The PDK used here is ASAP7 with modified .lib files: the timing, capacitance and power values were changed, while the .lef, .gds and wire RC files are unchanged. All results below are for the modified .lib, and differ from what the original PDK gives.

--- config.mk ---
export PLATFORM = asap7
export DESIGN_NAME = mux3_bus_arbiter
export DESIGN_NICKNAME = d
export VERILOG_FILES = /design/src/rtl/mux3_bus_arbiter.sv
export SDC_FILE = /design/constraint.sdc
export NUM_CORES = 1
export LEC_CHECK = 0
export BUFFER_PORTS_ARGS = -buffer_cell BUFx2_ASAP7_75t_R
export CAP_MARGIN = 20
export CORE_UTILIZATION = 35
export CORNER = TC
export DETAILED_ROUTE_END_ITERATION = 12
export PLACE_DENSITY_LB_ADDON = 0.05
export SETUP_SLACK_MARGIN = 20.0
export SLEW_MARGIN = 25
export SYNTH_ARGS = -nofsm -noshare
export SYNTH_HDL_FRONTEND = slang
export SYNTH_SLANG_ARGS = --single-unit
export TC_NLDM_LIB_FILES = /design/modified/asap7sc7p5t_AO_RVT_TT_nldm_211120.lib /design/modified/asap7sc7p5t_INVBUF_RVT_TT_nldm_220122.lib /design/modified/asap7sc7p5t_OA_RVT_TT_nldm_211120.lib /design/modified/asap7sc7p5t_SIMPLE_RVT_TT_nldm_211120.lib /design/modified/asap7sc7p5t_SEQ_RVT_TT_nldm_220123.lib
export TNS_END_PERCENT = 5
--- constraint.sdc ---
# times in ps, capacitances in fF
create_clock -name clk -period 330 [get_ports clk]
set_input_delay 16.5 -clock clk [delete_from_list [all_inputs] [get_ports clk]]
set_output_delay 16.5 -clock clk [all_outputs]
set_load 5 [all_outputs]
--- src/rtl/mux3_bus_arbiter.sv ---
// Round-robin owner arbiter driving the select of a shared 3-input mux.
// Ownership ends on done, withdrawal or hold timeout; hand-over is gapless.
module mux3_bus_arbiter #(
  parameter int MAX_HOLD = 16,
  parameter int CNT_W    = 8
) (
  input  logic       clk,
  input  logic       rst,
  input  logic [2:0] req,
  input  logic       done,
  output logic [2:0] grant,
  output logic [1:0] sel,
  output logic       busy,
  output logic       timeout
);

  localparam logic [0:0] IDLE = 1'b0;
  localparam logic [0:0] OWN  = 1'b1;

  logic [0:0]       state;
  logic [1:0]       last_owner;
  logic [CNT_W-1:0] hold_cnt;

  logic [1:0] a1, a2, b1, b2;
  logic [1:0] idle_pick, own_pick;
  logic       idle_hit, own_hit;
  logic       owner_req, max_hit, release_now, timeout_rel;

  function automatic logic [1:0] inc3(input logic [1:0] x);
    return (x == 2'd2) ? 2'd0 : x + 2'd1;
  endfunction

  function automatic logic [2:0] onehot(input logic [1:0] x);
    return 3'b001 << x;
  endfunction

  assign a1 = inc3(last_owner);
  assign a2 = inc3(a1);
  assign b1 = inc3(sel);
  assign b2 = inc3(b1);

  // Idle search wraps back to the last owner; hand-over search skips it.
  always_comb begin
    idle_pick = last_owner;
    if (req[a1])      idle_pick = a1;
    else if (req[a2]) idle_pick = a2;
  end

  always_comb begin
    own_pick = b2;
    if (req[b1]) own_pick = b1;
  end

  assign idle_hit = |req;
  assign own_hit  = req[b1] | req[b2];

  always_comb begin
    owner_req = 1'b0;
    unique case (sel)
      2'd0:    owner_req = req[0];
      2'd1:    owner_req = req[1];
      2'd2:    owner_req = req[2];
      default: owner_req = 1'b0;
    endcase
  end

  assign max_hit     = hold_cnt == CNT_W'(MAX_HOLD - 1);
  assign release_now = done | ~owner_req | max_hit;
  assign timeout_rel = ~done & owner_req & max_hit;

  always_ff @(posedge clk) begin
    if (rst) begin
      state      <= IDLE;
      grant      <= 3'b000;
      sel        <= 2'd3;
      busy       <= 1'b0;
      timeout    <= 1'b0;
      last_owner <= 2'd2;
      hold_cnt   <= '0;
    end else begin
      timeout <= 1'b0;
      unique case (state)
        IDLE: begin
          if (idle_hit) begin
            state    <= OWN;
            grant    <= onehot(idle_pick);
            sel      <= idle_pick;
            busy     <= 1'b1;
            hold_cnt <= '0;
          end
        end
        OWN: begin
          if (release_now) begin
            last_owner <= sel;
            timeout    <= timeout_rel;
            hold_cnt   <= '0;
            if (own_hit) begin
              grant <= onehot(own_pick);
              sel   <= own_pick;
            end else begin
              state <= IDLE;
              grant <= 3'b000;
              sel   <= 2'd3;
              busy  <= 1'b0;
            end
          end else begin
            hold_cnt <= hold_cnt + 1'b1;
          end
        end
        default: state <= IDLE;
      endcase
    end
  end

endmodule

--- asap7_excerpts/config.mk ---
# Excerpt of asap7/config.mk
# The design's config.mk overrides what is set with ?=.
export DONT_USE_CELLS          = *x1p*_ASAP7* *xp*_ASAP7*
export DONT_USE_CELLS          += SDF* ICG*
export IO_PLACER_H             ?= M4
export IO_PLACER_V             ?= M5
export MIN_ROUTING_LAYER       ?= M2
export MIN_CLK_ROUTING_LAYER   ?= M4
export MAX_ROUTING_LAYER       ?= M7
--- asap7_excerpts/tech.lef ---
# Excerpt of asap7/lef/asap7_tech_1x_201209.lef
LAYER M1
  TYPE ROUTING ;
  DIRECTION VERTICAL ;
  PITCH 0.036 ;
  WIDTH 0.018 ;
END M1
LAYER M2
  TYPE ROUTING ;
  DIRECTION HORIZONTAL ;
  WIDTH 0.018 ;
  PITCH 0.045 0.036 ;
END M2
LAYER M3
  TYPE ROUTING ;
  DIRECTION VERTICAL ;
  PITCH 0.036 ;
  WIDTH 0.018 ;
END M3
LAYER M4
  TYPE ROUTING ;
  DIRECTION HORIZONTAL ;
  PITCH 0.048 ;
  WIDTH 0.024 ;
END M4
LAYER M5
  TYPE ROUTING ;
  DIRECTION VERTICAL ;
  PITCH 0.048 ;
  WIDTH 0.024 ;
END M5
LAYER M6
  TYPE ROUTING ;
  DIRECTION HORIZONTAL ;
  PITCH 0.064 ;
  WIDTH 0.032 ;
END M6
LAYER M7
  TYPE ROUTING ;
  DIRECTION VERTICAL ;
  PITCH 0.064 ;
  WIDTH 0.032 ;
  TYPE ROUTING ;
  DIRECTION VERTICAL ;
END M7
# Excerpt of asap7/lef/asap7sc7p5t_28_R_1x_220121a.lef
SITE asap7sc7p5t
  CLASS CORE ;
  SIZE 0.054 BY 0.270 ;
END asap7sc7p5t
--- asap7_excerpts/setRC.tcl ---
# Excerpt of asap7/setRC.tcl
# kohm/um and fF/um, for estimates until the routed wires are extracted.
set_layer_rc -layer M2 -resistance 4.62311E-02 -capacitance 1.84542E-01
set_layer_rc -layer M3 -resistance 3.63251E-02 -capacitance 1.53955E-01
set_layer_rc -layer M4 -resistance 2.03083E-02 -capacitance 1.89434E-01
set_layer_rc -layer M5 -resistance 1.93005E-02 -capacitance 1.71593E-01
set_layer_rc -layer M6 -resistance 1.18619E-02 -capacitance 1.76146E-01
set_layer_rc -layer M7 -resistance 1.25311E-02 -capacitance 1.47030E-01
set_wire_rc -signal -resistance 3.23151E-02 -capacitance 1.73323E-01
set_wire_rc -clock -resistance 5.13971E-02 -capacitance 1.44549E-01
--- asap7_excerpts/modified/cells.lib ---
/* modified .lib: these are not the original PDK's values */
/* Excerpt of the modified library that the flow read. Cells: for some kinds of gate, the type with
   the most total area after synthesis of the first run. It also covers part of the worst setup path
   after layout of the first run. Some of that path's arcs have their delay table, with only the
   index points near the path's slews and loads. Further tables are examples, with their first few
   index points only. All files have the units and conditions of the first. Everything else is left
   out. */
/* /design/modified/asap7sc7p5t_AO_RVT_TT_nldm_211120.lib (modified) */
library (asap7sc7p5t_AO_RVT_TT_nldm_211120) {
  delay_model : table_lookup;
  capacitive_load_unit (1,ff);
  leakage_power_unit : "1pW";
  time_unit : "1ps";
  voltage_unit : "1V";
  input_threshold_pct_fall : 50;
  input_threshold_pct_rise : 50;
  nom_voltage : 0.7;
  output_threshold_pct_fall : 50;
  output_threshold_pct_rise : 50;
  slew_lower_threshold_pct_fall : 10;
  slew_lower_threshold_pct_rise : 10;
  slew_upper_threshold_pct_fall : 90;
  slew_upper_threshold_pct_rise : 90;
  lu_table_template (delay_template_7x7_x1) {
    variable_1 : input_net_transition;
    variable_2 : total_output_net_capacitance;
  }
  power_lut_template (power_template_7x7_x1) {
    variable_1 : input_transition_time;
    variable_2 : total_output_net_capacitance;
  }
  cell (AOI21x1_ASAP7_75t_R) {
    area : 0.11664;
    leakage_power () {
      value : 194.247;
    }
    pin (Y) {
      direction : output;
      function : "(!A1 * !B) + (!A2 * !B)";
      max_capacitance : 23.04;
      timing () {
        related_pin : "A1";
        timing_sense : negative_unate;
        timing_type : combinational;
        cell_rise (delay_template_7x7_x1) {
          index_1 ("5, 10");
          index_2 ("0.36, 0.72");
          values ( \
            "7.07263, 8.3953", \
            "8.1522, 9.46232" \
          );
        }
      }
      internal_power () {
        related_pin : "B";
        when : "(!A1 * !A2)";
        rise_power (power_template_7x7_x1) {
          index_1 ("5, 10, 20");
          index_2 ("0.36, 0.72, 1.44");
          values ( \
            "0.398241, 0.404438, 0.411999", \
            "0.389222, 0.396929, 0.403901", \
            "0.388811, 0.388715, 0.391134" \
          );
        }
      }
    }
    pin (A1) {
      direction : input;
      capacitance : 0.956767;
      rise_capacitance : 0.944994;
      fall_capacitance : 0.956767;
    }
    pin (A2) {
      direction : input;
      capacitance : 0.828429;
      rise_capacitance : 0.828429;
      fall_capacitance : 0.82772;
    }
    pin (B) {
      direction : input;
      capacitance : 0.975558;
      rise_capacitance : 0.975558;
      fall_capacitance : 0.973864;
    }
  }
}
/* /design/modified/asap7sc7p5t_INVBUF_RVT_TT_nldm_220122.lib (modified) */
library (asap7sc7p5t_INVBUF_RVT_TT_nldm_211120) {
  lu_table_template (delay_template_7x7_x1) {
    variable_1 : input_net_transition;
    variable_2 : total_output_net_capacitance;
  }
  cell (BUFx2_ASAP7_75t_R) {
    area : 0.0729;
    leakage_power () {
      value : 99.591;
    }
    pin (Y) {
      direction : output;
      function : "A";
      max_capacitance : 92.16;
      timing () {
        related_pin : "A";
        timing_sense : positive_unate;
        timing_type : combinational;
        cell_rise (delay_template_7x7_x1) {
          index_1 ("5, 10");
          index_2 ("1.44, 2.88");
          values ( \
            "16.7963, 20.0848", \
            "18.5594, 21.7788" \
          );
        }
      }
    }
    pin (A) {
      direction : input;
      capacitance : 0.42208;
      rise_capacitance : 0.42208;
      fall_capacitance : 0.422042;
    }
  }
  cell (INVx1_ASAP7_75t_R) {
    area : 0.04374;
    leakage_power () {
      value : 76.7382;
    }
    pin (Y) {
      direction : output;
      function : "!A";
      max_capacitance : 46.08;
      timing () {
        related_pin : "A";
        timing_sense : negative_unate;
        timing_type : combinational;
        cell_rise (delay_template_7x7_x1) {
          index_1 ("5, 10, 20");
          index_2 ("0.72, 1.44, 2.88");
          values ( \
            "5.31851, 7.57776, 11.9931", \
            "6.69851, 8.94424, 13.3309", \
            "8.92676, 11.7568, 16.2967" \
          );
        }
      }
    }
    pin (A) {
      direction : input;
      capacitance : 0.607529;
      rise_capacitance : 0.607529;
      fall_capacitance : 0.607254;
    }
  }
}
/* /design/modified/asap7sc7p5t_OA_RVT_TT_nldm_211120.lib (modified) */
library (asap7sc7p5t_OA_RVT_TT_nldm_211120) {
  lu_table_template (delay_template_7x7_x1) {
    variable_1 : input_net_transition;
    variable_2 : total_output_net_capacitance;
  }
  cell (OA21x2_ASAP7_75t_R) {
    area : 0.10206;
    leakage_power () {
      value : 200.939;
    }
    pin (Y) {
      direction : output;
      function : "(A1 * B) + (A2 * B)";
      max_capacitance : 92.16;
      timing () {
        related_pin : "A2";
        timing_sense : positive_unate;
        timing_type : combinational;
        cell_rise (delay_template_7x7_x1) {
          index_1 ("20, 40");
          index_2 ("1.44, 2.88, 5.76");
          values ( \
            "26.8372, 30.8041, 37.6027", \
            "32.59, 36.6112, 43.4603" \
          );
        }
      }
    }
    pin (A1) {
      direction : input;
      capacitance : 0.532497;
      rise_capacitance : 0.525259;
      fall_capacitance : 0.532497;
    }
    pin (A2) {
      direction : input;
      capacitance : 0.561495;
      rise_capacitance : 0.560567;
      fall_capacitance : 0.561495;
    }
    pin (B) {
      direction : input;
      capacitance : 0.549748;
      rise_capacitance : 0.549748;
      fall_capacitance : 0.542507;
    }
  }
}
/* /design/modified/asap7sc7p5t_SIMPLE_RVT_TT_nldm_211120.lib (modified) */
library (asap7sc7p5t_SIMPLE_RVT_TT_nldm_211120) {
  lu_table_template (delay_template_7x7_x1) {
    variable_1 : input_net_transition;
    variable_2 : total_output_net_capacitance;
  }
  power_lut_template (power_template_7x7_x1) {
    variable_1 : input_transition_time;
    variable_2 : total_output_net_capacitance;
  }
  cell (AND3x1_ASAP7_75t_R) {
    area : 0.08748;
    leakage_power () {
      value : 90.684;
    }
    pin (Y) {
      direction : output;
      function : "(A * B * C)";
      max_capacitance : 46.08;
    }
    pin (A) {
      direction : input;
      capacitance : 0.507189;
      rise_capacitance : 0.506628;
      fall_capacitance : 0.507189;
    }
    pin (B) {
      direction : input;
      capacitance : 0.475593;
      rise_capacitance : 0.475593;
      fall_capacitance : 0.465347;
    }
    pin (C) {
      direction : input;
      capacitance : 0.474969;
      rise_capacitance : 0.474969;
      fall_capacitance : 0.463778;
    }
  }
  cell (AND5x1_ASAP7_75t_R) {
    area : 0.11664;
    pin (Y) {
      direction : output;
      function : "(A * B * C * D * E)";
      max_capacitance : 368.64;
      timing () {
        related_pin : "E";
        timing_sense : positive_unate;
        timing_type : combinational;
        cell_rise (delay_template_7x7_x1) {
          index_1 ("10, 20, 40, 80");
          index_2 ("5.76, 11.52, 23.04");
          values ( \
            "91.193, 126.036, 193.631", \
            "93.5484, 128.38, 195.962", \
            "97.3264, 132.185, 199.779", \
            "103.37, 138.303, 205.97" \
          );
        }
      }
    }
    pin (A) {
      direction : input;
      capacitance : 0.44329;
      rise_capacitance : 0.441647;
      fall_capacitance : 0.44329;
    }
    pin (B) {
      direction : input;
      capacitance : 0.402189;
      rise_capacitance : 0.402189;
      fall_capacitance : 0.393003;
    }
    pin (C) {
      direction : input;
      capacitance : 0.401391;
      rise_capacitance : 0.401391;
      fall_capacitance : 0.391202;
    }
    pin (D) {
      direction : input;
      capacitance : 0.402629;
      rise_capacitance : 0.402629;
      fall_capacitance : 0.39153;
    }
    pin (E) {
      direction : input;
      capacitance : 0.434321;
      rise_capacitance : 0.434321;
      fall_capacitance : 0.422359;
    }
  }
  cell (NAND2x1_ASAP7_75t_R) {
    area : 0.08748;
    leakage_power () {
      value : 112.22;
    }
    pin (Y) {
      direction : output;
      function : "(!A) + (!B)";
      max_capacitance : 46.08;
      timing () {
        related_pin : "A";
        timing_sense : negative_unate;
        timing_type : combinational;
        cell_rise (delay_template_7x7_x1) {
          index_1 ("5, 10, 20");
          index_2 ("0.72, 1.44, 2.88");
          values ( \
            "9.13185, 11.7403, 16.8281", \
            "10.6414, 13.3355, 18.4063", \
            "13.8606, 16.504, 21.6375" \
          );
        }
      }
    }
    pin (A) {
      direction : input;
      capacitance : 0.831754;
      rise_capacitance : 0.831754;
      fall_capacitance : 0.801336;
    }
    pin (B) {
      direction : input;
      capacitance : 0.831878;
      rise_capacitance : 0.830628;
      fall_capacitance : 0.831878;
    }
  }
  cell (NOR2x1_ASAP7_75t_R) {
    area : 0.08748;
    leakage_power () {
      value : 75.4978;
    }
    pin (Y) {
      direction : output;
      function : "(!A * !B)";
      max_capacitance : 46.08;
      timing () {
        related_pin : "B";
        timing_sense : negative_unate;
        timing_type : combinational;
        cell_rise (delay_template_7x7_x1) {
          index_1 ("10, 20, 40");
          index_2 ("0.72, 1.44, 2.88");
          values ( \
            "11.559, 15.148, 21.8632", \
            "14.6107, 18.832, 25.7314", \
            "18.654, 24.2925, 33.1541" \
          );
        }
      }
    }
    pin (A) {
      direction : input;
      capacitance : 0.931265;
      rise_capacitance : 0.896281;
      fall_capacitance : 0.931265;
    }
    pin (B) {
      direction : input;
      capacitance : 0.945977;
      rise_capacitance : 0.945977;
      fall_capacitance : 0.94368;
    }
  }
  cell (OR3x1_ASAP7_75t_R) {
    area : 0.08748;
    leakage_power () {
      value : 91.8714;
    }
    pin (Y) {
      direction : output;
      function : "(A) + (B) + (C)";
      max_capacitance : 46.08;
      timing () {
        related_pin : "C";
        timing_sense : positive_unate;
        timing_type : combinational;
        cell_fall (delay_template_7x7_x1) {
          index_1 ("10, 20, 40, 80");
          index_2 ("0.72, 1.44, 2.88");
          values ( \
            "36.0518, 40.5118, 47.89", \
            "38.6415, 43.0953, 50.4431", \
            "43.2145, 47.7122, 55.1108", \
            "49.7624, 54.4513, 62.1068" \
          );
        }
      }
      internal_power () {
        related_pin : "C";
        rise_power (power_template_7x7_x1) {
          index_1 ("5, 10");
          index_2 ("0.72, 1.44, 2.88");
          values ( \
            "0.105292, 0.109698, 0.113498", \
            "0.10141, 0.105734, 0.110224" \
          );
        }
      }
    }
    pin (A) {
      direction : input;
      capacitance : 0.609254;
      rise_capacitance : 0.609254;
      fall_capacitance : 0.607094;
    }
    pin (B) {
      direction : input;
      capacitance : 0.569654;
      rise_capacitance : 0.557995;
      fall_capacitance : 0.569654;
    }
    pin (C) {
      direction : input;
      capacitance : 0.569948;
      rise_capacitance : 0.557202;
      fall_capacitance : 0.569948;
    }
  }
}
/* /design/modified/asap7sc7p5t_SEQ_RVT_TT_nldm_220123.lib (modified) */
library (asap7sc7p5t_SEQ_RVT_TT_nldm_220123) {
  lu_table_template (delay_template_7x7) {
    variable_1 : input_net_transition;
    variable_2 : total_output_net_capacitance;
  }
  power_lut_template (passive_power_template_7x1) {
    variable_1 : input_transition_time;
  }
  cell (DFFHQNx1_ASAP7_75t_R) {
    area : 0.2916;
    leakage_power () {
      value : 255.008;
    }
    pin (QN) {
      direction : output;
      function : "IQN";
      max_capacitance : 46.08;
      timing () {
        related_pin : "CLK";
        timing_sense : non_unate;
        timing_type : rising_edge;
        cell_fall (delay_template_7x7) {
          index_1 ("10, 20, 40, 80");
          index_2 ("2.88, 5.76");
          values ( \
            "60.0763, 72.3787", \
            "63.3148, 75.6203", \
            "68.8863, 81.1939", \
            "76.55, 88.8651" \
          );
        }
      }
    }
    pin (CLK) {
      direction : input;
      capacitance : 0.360799;
      rise_capacitance : 0.360595;
      fall_capacitance : 0.360799;
      internal_power () {
        when : "(!D * !QN)";
        fall_power (passive_power_template_7x1) {
          index_1 ("5, 10");
          values ( \
            "0.631221, 0.627446" \
          );
        }
      }
    }
    pin (D) {
      direction : input;
      capacitance : 0.424705;
      rise_capacitance : 0.424705;
      fall_capacitance : 0.422337;
    }
    ff (IQN,IQNN) {
      clocked_on : "CLK";
      next_state : "!D";
    }
  }
}
Results with the modified .lib:
After elaboration in Yosys (flattened, before gate mapping)

Cells that the tools add are included.

Add/sub/neg operators: 5
$lt $le $gt $ge: 4
Eq/ne operators: 9
Shifts and indexed selects: 2
Muxes and demuxes: 35
Bitwise operators: 9
Reductions and logical operators: 6

Operators with widths:

| cell                                                                          | count |
|---|---|
| 2-bit 2-to-1 mux                                                              | 10 |
| 8-bit 2-to-1 mux                                                              | 2 |
| 8-bit case mux with 2 select lines                                            | 1 |
| 2-bit by 3-bit less-than comparator with 1-bit output (second input constant) | 4 |
| 1-bit 2-to-1 mux                                                              | 10 |
| 3-bit 2-to-1 mux                                                              | 3 |
| 2-bit by 1-bit adder with 2-bit output (second input constant)                | 4 |
| 8-bit by 1-bit adder with 8-bit output (second input constant)                | 1 |
| 1-bit binary-select mux with 2-bit select                                     | 4 |
| 2-bit equality test (second input constant)                                   | 4 |
| 8-bit by 4-bit equality test with 1-bit output (second input constant)        | 1 |
| 3-bit case mux with 2 select lines                                            | 1 |
| 3-bit OR reduction                                                            | 2 |
| 1-bit by 2-bit left shift with 3-bit output (first input constant)            | 2 |
| 2-bit != test (second input constant)                                         | 2 |
| 1-bit inverter                                                                | 4 |
| 1-bit case mux with 2 select lines                                            | 2 |
| 2-bit case mux with 2 select lines                                            | 1 |
| 2-bit AND reduction                                                           | 2 |
| 1-bit bitwise OR                                                              | 3 |
| 1-bit case mux with 3 select lines                                            | 1 |
| 3-bit AND reduction                                                           | 1 |
| 1-bit AND                                                                     | 2 |
| 2-bit by 1-bit equality test with 1-bit output (second input constant)        | 1 |
| 2 further kinds                                                               | 2 |

Flip-flop bits (word level): 18
Bits of input ports: 6
Logic and storage cells: 77

Logic depth before layout (Yosys ltp)

Gate-level depths: netlist of the first run.

Depth in word-level cells: 11
Depth in mapped cells: 9
Depth with buffers taken out: 6

Worst setup path before layout of the first run

Ideal clock, no wire load.

Path kind: reg-to-reg
Start point: reg hold_cnt[4]
End point: reg grant[1]
Setup time: 12.7 ps
Data arrival time: 277.6 ps
Data required time: 317.3 ps
Setup slack: 39.7 ps
Cell stages (with the launch flop): 8
Period minus slack after synthesis: 290.3 ps
Path through: DFFHQNx1 AND4x1 AND3x4 OR2x6 BUFx6f AO21x1 OA211x2 BUFx3

Word-level cells in the longest chain between the ends: 4

RTL lines:

| what                                                      | RTL line | text |
|---|---|---|
| start: declaration                                        | 22       | `logic [CNT_W-1:0] hold_cnt;` |
| start signal: assignment                                  | 107      | `hold_cnt <= hold_cnt + 1'b1;` |
| 8-bit by 4-bit equality test with 1-bit output            | 67       | `assign max_hit = hold_cnt == CNT_W'(MAX_HOLD - 1);` |
| 1-bit bitwise OR                                          | 68       | `assign release_now = done \| ~owner_req \| max_hit;` |
| 2-bit by 1-bit != test with 1-bit output (no source line) | n/a      |  |
| 2-bit AND reduction (no source line)                      | n/a      |  |
| end signal: assignment                                    | 86       | `grant <= onehot(idle_pick);` |
| end signal: assignment                                    | 98       | `grant <= onehot(own_pick);` |
| end: declaration                                          | 11       | `output logic [2:0] grant,` |

No other way between the ends.
A chain may end at the register's enable or synchronous reset.

Worst setup path after layout of the first run

Start point: reg hold_cnt[0]
End point: reg hold_cnt[7]

Word-level cells in the longest chain between the ends: 4
Elaborated cells between the ends (all ways): 5

RTL lines:

| what                                                                                           | RTL line | text |
|---|---|---|
| parallel branches: the longest is 2 deep, another holds 8-bit by 1-bit adder with 8-bit output | n/a      |  |
| 8-bit 2-to-1 mux (*)                                                                           | 93       | `if (release_now) begin` |
| 8-bit case mux with 2 select lines (*)                                                         | 82       | `unique case (state)` |

Every way passes the cells marked *.

The excerpt's cells in the synthesized netlist of the first run

Instances and area:

| cell             | count | area of all instances (µm²) |
|---|---|---|
| DFFHQNx1         | 18    | 5.249 |
| AOI21x1          | 9     | 1.050 |
| OR3x1            | 12    | 1.050 |
| OA21x2           | 10    | 1.021 |
| INVx1            | 17    | 0.744 |
| NOR2x1           | 8     | 0.700 |
| NAND2x1          | 6     | 0.525 |
| AND3x1           | 5     | 0.437 |
| BUFx2            | 6     | 0.437 |
| AND5x1           | 3     | 0.350 |
| other types (24) | 54    | 6.313 |
| total            | 148   | 17.875 |

Slew, load and delay along the final worst setup path of the first run

Loads are pin plus wire capacitance. Wire resistance can move a delay away from a plain table lookup.

Path kind: reg-to-reg
Clock arrival at the launching flip-flop: 40.6 ps

Arcs:

| cell     | pins      | transitions  | wire delay to the input (ps) | input transition (ps) | fanout | load capacitance (fF) | arc delay (ps) | output arrival (ps) |
|---|---|---|---|---|---|---|---|---|
| DFFHQNx1 | CLK -> QN | rise -> fall | 0.0                          | 26.9                  | 6      | 4.61                  | 72.4           | 113.0 |
| OR4x1    | A -> Y    | fall -> fall | 0.4                          | 47.9                  | 3      | 2.43                  | 63.1           | 176.5 |
| OR3x1    | C -> Y    | fall -> fall | 0.2                          | 33.3                  | 2      | 1.79                  | 47.9           | 224.6 |
| NOR2x1   | B -> Y    | fall -> rise | 0.2                          | 24.8                  | 2      | 1.19                  | 18.5           | 243.2 |
| AND5x1   | E -> Y    | rise -> rise | 0.1                          | 22.5                  | 1      | 0.59                  | 62.7           | 306.0 |
| OA21x2   | A2 -> Y   | rise -> rise | 0.0                          | 24.0                  | 1      | 0.46                  | 25.3           | 331.3 |

Data arrival time: 331.3 ps
Data required time: 360.7 ps
Setup slack: 29.3 ps

Results with the modified .lib:
==> impl_metrics.ini, run 1 <==
[status]
status = complete, no violations

[setup_path]
path_class = reg -> reg
cp.arrival_ps = 331
crit_path_end_kind = flip-flop
crit_start = hold_cnt[0]
reg2reg_from = hold_cnt[0]
worst_setup_path_start_kind = flip-flop
required_ps = 361
critPathMaxFanout = 6

[cts]
cts_buffer_depth = 2
path_clk_slew_ps = 27
cts.repair.resized = 0
cts_root_buf = BUFx2
cts_tree = built
numCtsBuffers = 3
cts.sinks = 18
clock_latency_ps = 41
cts_htree_levels = 1

[pwr]
comb_power_share = 0.329
switching_share = 0.273
powerDensity_nw_per_um2 = 9120
p_leak_nw = 17.5
total_power_mw = 0.178
seqPwrFrac = 0.460
max-vdd-ir-drop_v = 0.00143
p_sw_mw = 0.0488
p_int_mw = 0.130
clockPowerShare = 0.211

[drt]
m3_length_um = 165
routed_wirelength_um = 326
vias = 1232
route.m4.wl_um = 13
antenna_violating_nets_post_route = 0
drt-m2-wl_um = 143
viasPerCell = 6.01
drt_iter0_markers = 4
wire_per_inst_um = 1.59
dr.pass1.iters = 3
drc = 0

[synth]
synthTopCellsByArea = DFFHQNx1, AOI21x1, OR3x1
synthArstFlopShare = 0
yosysWarnings = 1
syn_area_per_cell_um2 = 0.121
synthFlopType = DFFHQNx1
syn_nets = 154
synth_area_um2 = 17.9
ys_seq_area_frac = 0.294
ys_ff_latch = 18
synth_top_area_frac = 0.294
ys_types = 34
synth_top_cell_by_area = DFFHQNx1
netlist_instances = 148

[finish]
drive_above_1_share = 0.314
area_growth_pct = 9.46
final_cell_mix = DFFHQNx1, INVx1, BUFx2, OR3x1, OA21x2
layout_commonest_cell = DFFHQNx1
antennaDiodeCount = 0
fin_nets = 160

[timing]
slew_violations = 0
setup_violations = 0
fmax_mhz = 3330
fin_skew_ps = 2.89
tightest_slew_ps = 76.4
slew_headroom = 0.761
grt_setup_unrepaired = no
layout_setup_ws_ps = 29.3
period_minus_slack_ps = 301
finalSetupTns_ps = 0
hold_viol = 0
finalCritPeriodShare = 0.911

[floorplan]
core_area_um2 = 49.7
die_h_um = 9.15
start_util = 0.360
dieArea_um2 = 83.6
die_w_um = 9.15
io_pins = 13
rows = 26

[global_routing]
overflow = 0
grt_pass1_vias = 1215
grt_pass1_wl_um = 550
grt_max_degree = 15
grt_usage = 0.0498

[placement]
hpwl_um = 247
io_buffers = 12
gp_congestion = 0.498
place_ws_ps = 30.0

[job]
cap_violations = 0

[worst_hold_path]
hold_start = rst
holdCritPathClass = in -> reg
## stage by stage
stage / std cells / hold slack, ps / instance area (um2) / utilization
2_1_floorplan: 148 / 37.8 / 17.9 / -
3_3_place_gp: 200 / 49.5 / 19.1 / 0.385
3_5_place_dp: 200 / 49.2 / 19.1 / 0.385
4_1_cts: 205 / 14.2 / 19.6 / 0.394
5_1_grt: 205 / 13.1 / 19.6 / 0.394
6_report: 205 / 14.1 / 19.6 / 0.394
## repair_timing
| item | in CTS | in global routing |
|---|---|---|
| endpoints found under the hold margin | 2 | 0 |
| setup buffers | 0 | 0 |
| hold buffers | 1 | 0 |
## cell usage after synthesis (all sizes together) (2+ instances only)
library cell,number
AO21,9
AND2,4
AND4,4
NAND2,7
OA211,4
AOI22,2
INV,19
NOR3,3
AO22,2
OR2,4
BUF,14
AOI21,9
OR3,12
AND5,3
OR4,3
OA21,10
NOR2,8
AND3,6
DFFHQN,18
## path summary, 6_finish.rpt
check	to	slack [ps]	cells after the start
max	hold_cnt[7]	29	5
min reg2reg	grant[0]	53	1
min	hold_cnt[1]	14	3
max reg2reg	hold_cnt[7]	29	5
## final cells by class
class                      instances  area [um2]
clock buffer                       4       0.394
tap                               52        1.52
multi-input combinational         97        10.4
fill                             259        30.1
timing repair buffer              15        1.12
inverter                          19       0.860
sequential                        18        5.25
## worst max-delay path, stage by stage, from the launching register on
cell and delay [ps]:
DFFHQNx1 72, OR4x1 63, OR3x1 48, NOR2x1 19, AND5x1 63, OA21x2 25
## power groups by stage
stage                     registers [mW]  logic (mW)  clock network, mW
after global placement            0.0851      0.0589                  0
after floorplan                   0.0829      0.0575                  0
after global routing              0.0824      0.0614             0.0410
after detailed placement          0.0851      0.0588                  0
final                             0.0821      0.0586             0.0377
after CTS                         0.0821      0.0592             0.0388
## cells by family after synthesis
family                 count (synthesis)  share of synthesized area
AO/OA/AOI/OAI                         42                      0.269
buffers and inverters                 33                      0.123
flip-flops                            18                      0.294
AND/OR/NAND/NOR                       55                      0.314
## routing by layer
layer | track usage | vias up | part of all wire
M1 | - | 523 | -
M3 | 0.103 | 26 | 0.51
M4 | 0.0153 | 7 | 0.040
M2 | 0.110 | 676 | 0.44
M5 | 0.0115 | 0 | 0.012
M6 | 0 | 0 | 0
M7 | 0 | - | 0
## flip-flops by register name (all words and copies together), names as in the netlist
register / flops
hold_cnt: 8
grant: 3
last_owner: 2
sel: 2
busy: 1
state: 1
timeout: 1
(Power assumes the default switching activity.)
==> run 2: changes to the inputs <==
REMOVE_ABC_BUFFERS = 1   (was not set)
Results with the modified .lib:
==> run 2 against run 1 <==
  * Power up 0.28%
  * Non-clock buffer count stayed put
  * Setup slack better by 0.33 ps
  * Final area did not move
  * Critical path depth is the same
  * Global-route usage increased by 0.22 points
  * Wire length grew 3.1%
  * Combinational power decreased by 2%
  * Clock skew down 0.24 ps
==> impl_metrics.ini, run 2 (synthesis gave the netlist of run 1 again) <==
[finish]
final_area_um2 = 19.6
final_cell_mix = DFFHQNx1, INVx1, BUFx2, OR3x1, OA21x2
largest_reg_flops = 8
fillers = 260
antennaDiodeCount = 0
largestRegisters = hold_cnt x8, grant x3
multiInputGateArea_um2 = 10.4
drive_above_1_share = 0.314
fin_nets = 160
regArea_um2 = 5.25
top_register = hold_cnt
area_growth_pct = 9.46
layout_commonest_cell = DFFHQNx1

[floorplan]
io_pins = 13
start_util = 0.360
die_h_um = 9.15
rows = 26
dieArea_um2 = 83.6
core_area_um2 = 49.7
die_w_um = 9.15

[timing]
setup_violations = 0
grt_setup_unrepaired = no
timing.hold.ws_ps = 13.4
tightest_slew_ps = 75.5
finalSetupTns_ps = 0
fmax_mhz = 3330
slew_headroom = 0.764
hold_viol = 0
period_minus_slack_ps = 300
slew_violations = 0
finalCritPeriodShare = 0.910
fin_skew_ps = 2.65

[drt]
dr.pass1.iters = 2
viasPerCell = 6.28
route.m4.wl_um = 15
antenna_violating_nets_post_route = 0
routed_wirelength_um = 336
drt-m2-wl_um = 145
drt_iter0_markers = 3
wire_per_inst_um = 1.64
m3_length_um = 168
vias = 1288
drc = 0

[cts]
numCtsBuffers = 3
cts_setup_buffers = 0
cts.repair.resized = 0
cts_buffer_depth = 2
cts_root_buf = BUFx2
clock_latency_ps = 42
cts_tree = built
cts_htree_levels = 1
cts_hold_buffers = 1
path_clk_slew_ps = 28
cts.sinks = 18

[placement]
postPlaceCellArea_um2 = 19.1
hpwl_um = 248
io_buffers = 12
gp_congestion = 0.518

[setup_path]
required_ps = 362
path_class = reg -> reg
critPathMaxFanout = 6
cp.arrival_ps = 332
worst_setup_path_start_kind = flip-flop
crit_path_end_kind = flip-flop

[pwr]
powerDensity_nw_per_um2 = 9140
max-vdd-ir-drop_v = 0.00128
p_leak_nw = 17.6

[status]
status = complete, no violations

[worst_hold_path]
holdCritPathClass = in -> reg

[global_routing]
overflow = 0
grt_max_degree = 15
grt_usage = 0.0521
grt_pass1_vias = 1280
grt_pass1_wl_um = 579

[job]
cap_violations = 0
[run 2: cell counts in the layout (fill, tap and decap cells not counted)]
Identical to the previous run, type by type.
[run 2: metrics by stage]
step                cells  setup slack, ps  utilization  power, mW
detailed placement    200             30.1        0.385      0.143
floorplan             134             29.9            -      0.132
finish                205             29.6        0.394      0.179
CTS                   205             29.6        0.394      0.180
global route          205             20.5        0.394      0.185
global placement      200             33.6        0.385      0.143
[run 2: cell type report]
class,instances,area share
Sequential cell,18,0.268
Clock buffer,4,0.0201
Inverter,19,0.0440
Multi-Input combinational cell,97,0.533
Tap cell,52,0.0775
Timing Repair Buffer,15,0.0574
[run 2: metal layers]
layer	vias up	track usage	part of all wire
M3	38	0.105	0.50
M7	-	0	0
M6	0	0	0
M4	11	0.00958	0.045
M5	0	0.0195	0.021
M2	716	0.117	0.43
M1	523	-	-
[run 2: path summary, 6_finish.rpt]
path                     from  slack, ps  cells after the start           to
setup / recovery  hold_cnt[0]         30                      5  hold_cnt[7]
hold / removal            rst         13                      3  hold_cnt[1]
setup reg to reg  hold_cnt[0]         30                      5  hold_cnt[7]
hold reg to reg      grant[0]         53                      1     grant[0]
[run 2: worst max-delay path, cell delays in order, from the launching register on]
cell	delay (ps)
DFFHQNx1	72
OR4x1	63
OR3x1	47
NOR2x1	18
AND5x1	64
OA21x2	26
[run 2: where the power goes]
part	internal, mW	switching [mW]	leakage (nW)
combinational	0.0304	0.0271	12.8
sequential	0.0778	0.00484	4.43
clock	0.0209	0.0179	0.324
total	0.129	0.0498	17.6
==> run 3: changes to the inputs <==
ABC_AREA = 0   (was not set)
GPL_TIMING_DRIVEN = 0   (was not set)
Results with the modified .lib:
==> run 3 against run 2 <==
  * Power increased by 1.2%
  * Via count up 2.3%
  * Wire length up 5.1%
  * Final cell count grew 2.9%
  * Register-to-register slack about the same
  * Non-clock buffer count increased by 6
  * Sequential power barely moved
  * First-iteration DRC count rose to 5.0 times the previous value
  * Largest cell class unchanged
==> impl_metrics.ini, run 3 (synthesis gave the netlist of run 1 again) <==
[cts]
path_clk_slew_ps = 28
cts_buffer_depth = 2
cts.sinks = 18
cts_root_buf = BUFx2
cts_htree_levels = 1
numCtsBuffers = 3
clock_latency_ps = 42
cts_tree = built

[finish]
drive_above_1_share = 0.352
antennaDiodeCount = 0
top_register = hold_cnt
fillers = 262
final_cell_mix = INVx1, DFFHQNx1, BUFx2, OR3x1, OA21x2
layout_commonest_cell = INVx1
area_growth_pct = 12.6
fin_nets = 166
largest_reg_flops = 8
largestRegisters = hold_cnt x8, grant x3
fin_cells = 211

[global_routing]
grt_pass1_wl_um = 576
grt_usage = 0.0532
grt_pass1_vias = 1236
overflow = 0
grt_max_degree = 15

[drt]
viasPerCell = 6.25
drc = 0
wire_per_inst_um = 1.67
drt_iter0_markers = 15
vias = 1318
routed_wirelength_um = 353
dr.pass1.iters = 3
antenna_violating_nets_post_route = 0

[floorplan]
core_area_um2 = 49.7
dieArea_um2 = 83.6
start_util = 0.360
die_w_um = 9.15
rows = 26
die_h_um = 9.15
io_pins = 13

[timing]
hold_viol = 0
finalCritPeriodShare = 0.912
slew_violations = 0
tightest_slew_ps = 76.6
fin_skew_ps = 2.54
setup_violations = 0
finalSetupTns_ps = 0
slew_headroom = 0.761
grt_setup_unrepaired = no
period_minus_slack_ps = 301
fmax_mhz = 3320

[setup_path]
critPathMaxStageDelay_ps = 73
path_buf_inv = 0
path_class = reg -> reg
worst_setup_path_start_kind = flip-flop
crit_path_top_delay_cell = DFFHQNx2
cp.arrival_ps = 333
critPathMaxFanout = 6
crit_family = simple AND/OR/NAND/NOR gates
crit_path_end_kind = flip-flop
required_ps = 362
path_cells = OR4x1 -> OR3x1 -> NOR2x1 -> AND5x1 -> OA21x2

[job]
cap_violations = 0

[pwr]
max-vdd-ir-drop_v = 0.00122
p_leak_nw = 18.5
p_int_mw = 0.130
clockPowerShare = 0.215
comb_power_share = 0.327
switching_share = 0.279
p_sw_mw = 0.0505
seqPwrFrac = 0.458
powerDensity_nw_per_um2 = 9000

[status]
status = complete, no violations

[placement]
dp_cells = 198
io_buffers = 12
hpwl_um = 246
gp_congestion = 0.505

[worst_hold_path]
holdCritPathClass = in -> reg
-- run 3: cell count changes in the layout (fill, tap and decap cells not counted) --
cell / change
BUFx3: +6
DFFHQNx1: -2
DFFHQNx2: +2
-- run 3: worst register-to-register path: stages, from the launching register on --
cell and delay (ps):
DFFHQNx2 73, OR4x1 61, OR3x1 48, NOR2x1 19
AND5x1 64, OA21x2 26
-- run 3: cell type report --
cell class | count | area (um2) | area share
tap | 52 | 1.52 | 0.0754
inverter | 19 | 0.860 | 0.0428
timing repair buffer | 21 | 1.65 | 0.0819
clock buffer | 4 | 0.394 | 0.0196
multi-input combinational | 97 | 10.4 | 0.518
sequential | 18 | 5.28 | 0.262
-- run 3: path summary, 6_finish.rpt --
kind                                  start     endpoint  depth (start not counted)  slack, ps
worst max-delay path            hold_cnt[0]  hold_cnt[7]                          5         29
worst min-delay path                    rst  hold_cnt[1]                          3         13
worst max register to register  hold_cnt[0]  hold_cnt[7]                          5         29
worst min register to register     grant[0]     grant[0]                          1         53
-- run 3: power by group through the flow --
| stage | logic [mW] | clock network [mW] | registers (mW) |
|---|---|---|---|
| after floorplan | 0.0455 | 0 | 0.0861 |
| after global placement | 0.0552 | 0 | 0.0870 |
| after CTS | 0.0590 | 0.0390 | 0.0829 |
| after global routing | 0.0623 | 0.0405 | 0.0833 |
| final | 0.0593 | 0.0389 | 0.0829 |
| after detailed placement | 0.0554 | 0 | 0.0872 |
-- run 3: through the flow --
step / hold slack [ps] / worst slack (ps) / util / total power, mW / cell area (um2)
2_1_floorplan: 10.2 / 29.9 / - / 0.132 / 16.5
3_3_place_gp: 49.1 / 4.98 / 0.381 / 0.142 / 18.9
3_5_place_dp: 49.5 / 4.67 / 0.381 / 0.143 / 18.9
4_1_cts: 13.4 / 21.0 / 0.394 / 0.181 / 19.6
5_1_grt: 14.9 / 21.0 / 0.405 / 0.186 / 20.1
6_report: 12.9 / 28.9 / 0.405 / 0.181 / 20.1
-- run 3: what timing repair did --
item,CTS,global route
endpoints found under the setup margin,2,1
gates resized for setup,1,1
hold buffers,1,0
setup buffers,2,6
hold endpoints to repair,3,0
pin swaps,0,1
cloned,0,0
-- run 3: layer usage --
layer,vias up,routed length (um),track usage
M3,55,182,0.108
M7,-,0,0
M2,717,139,0.117
M1,535,-,-
M4,11,20,0.00958
M6,0,0,0
M5,0,10,0.0220
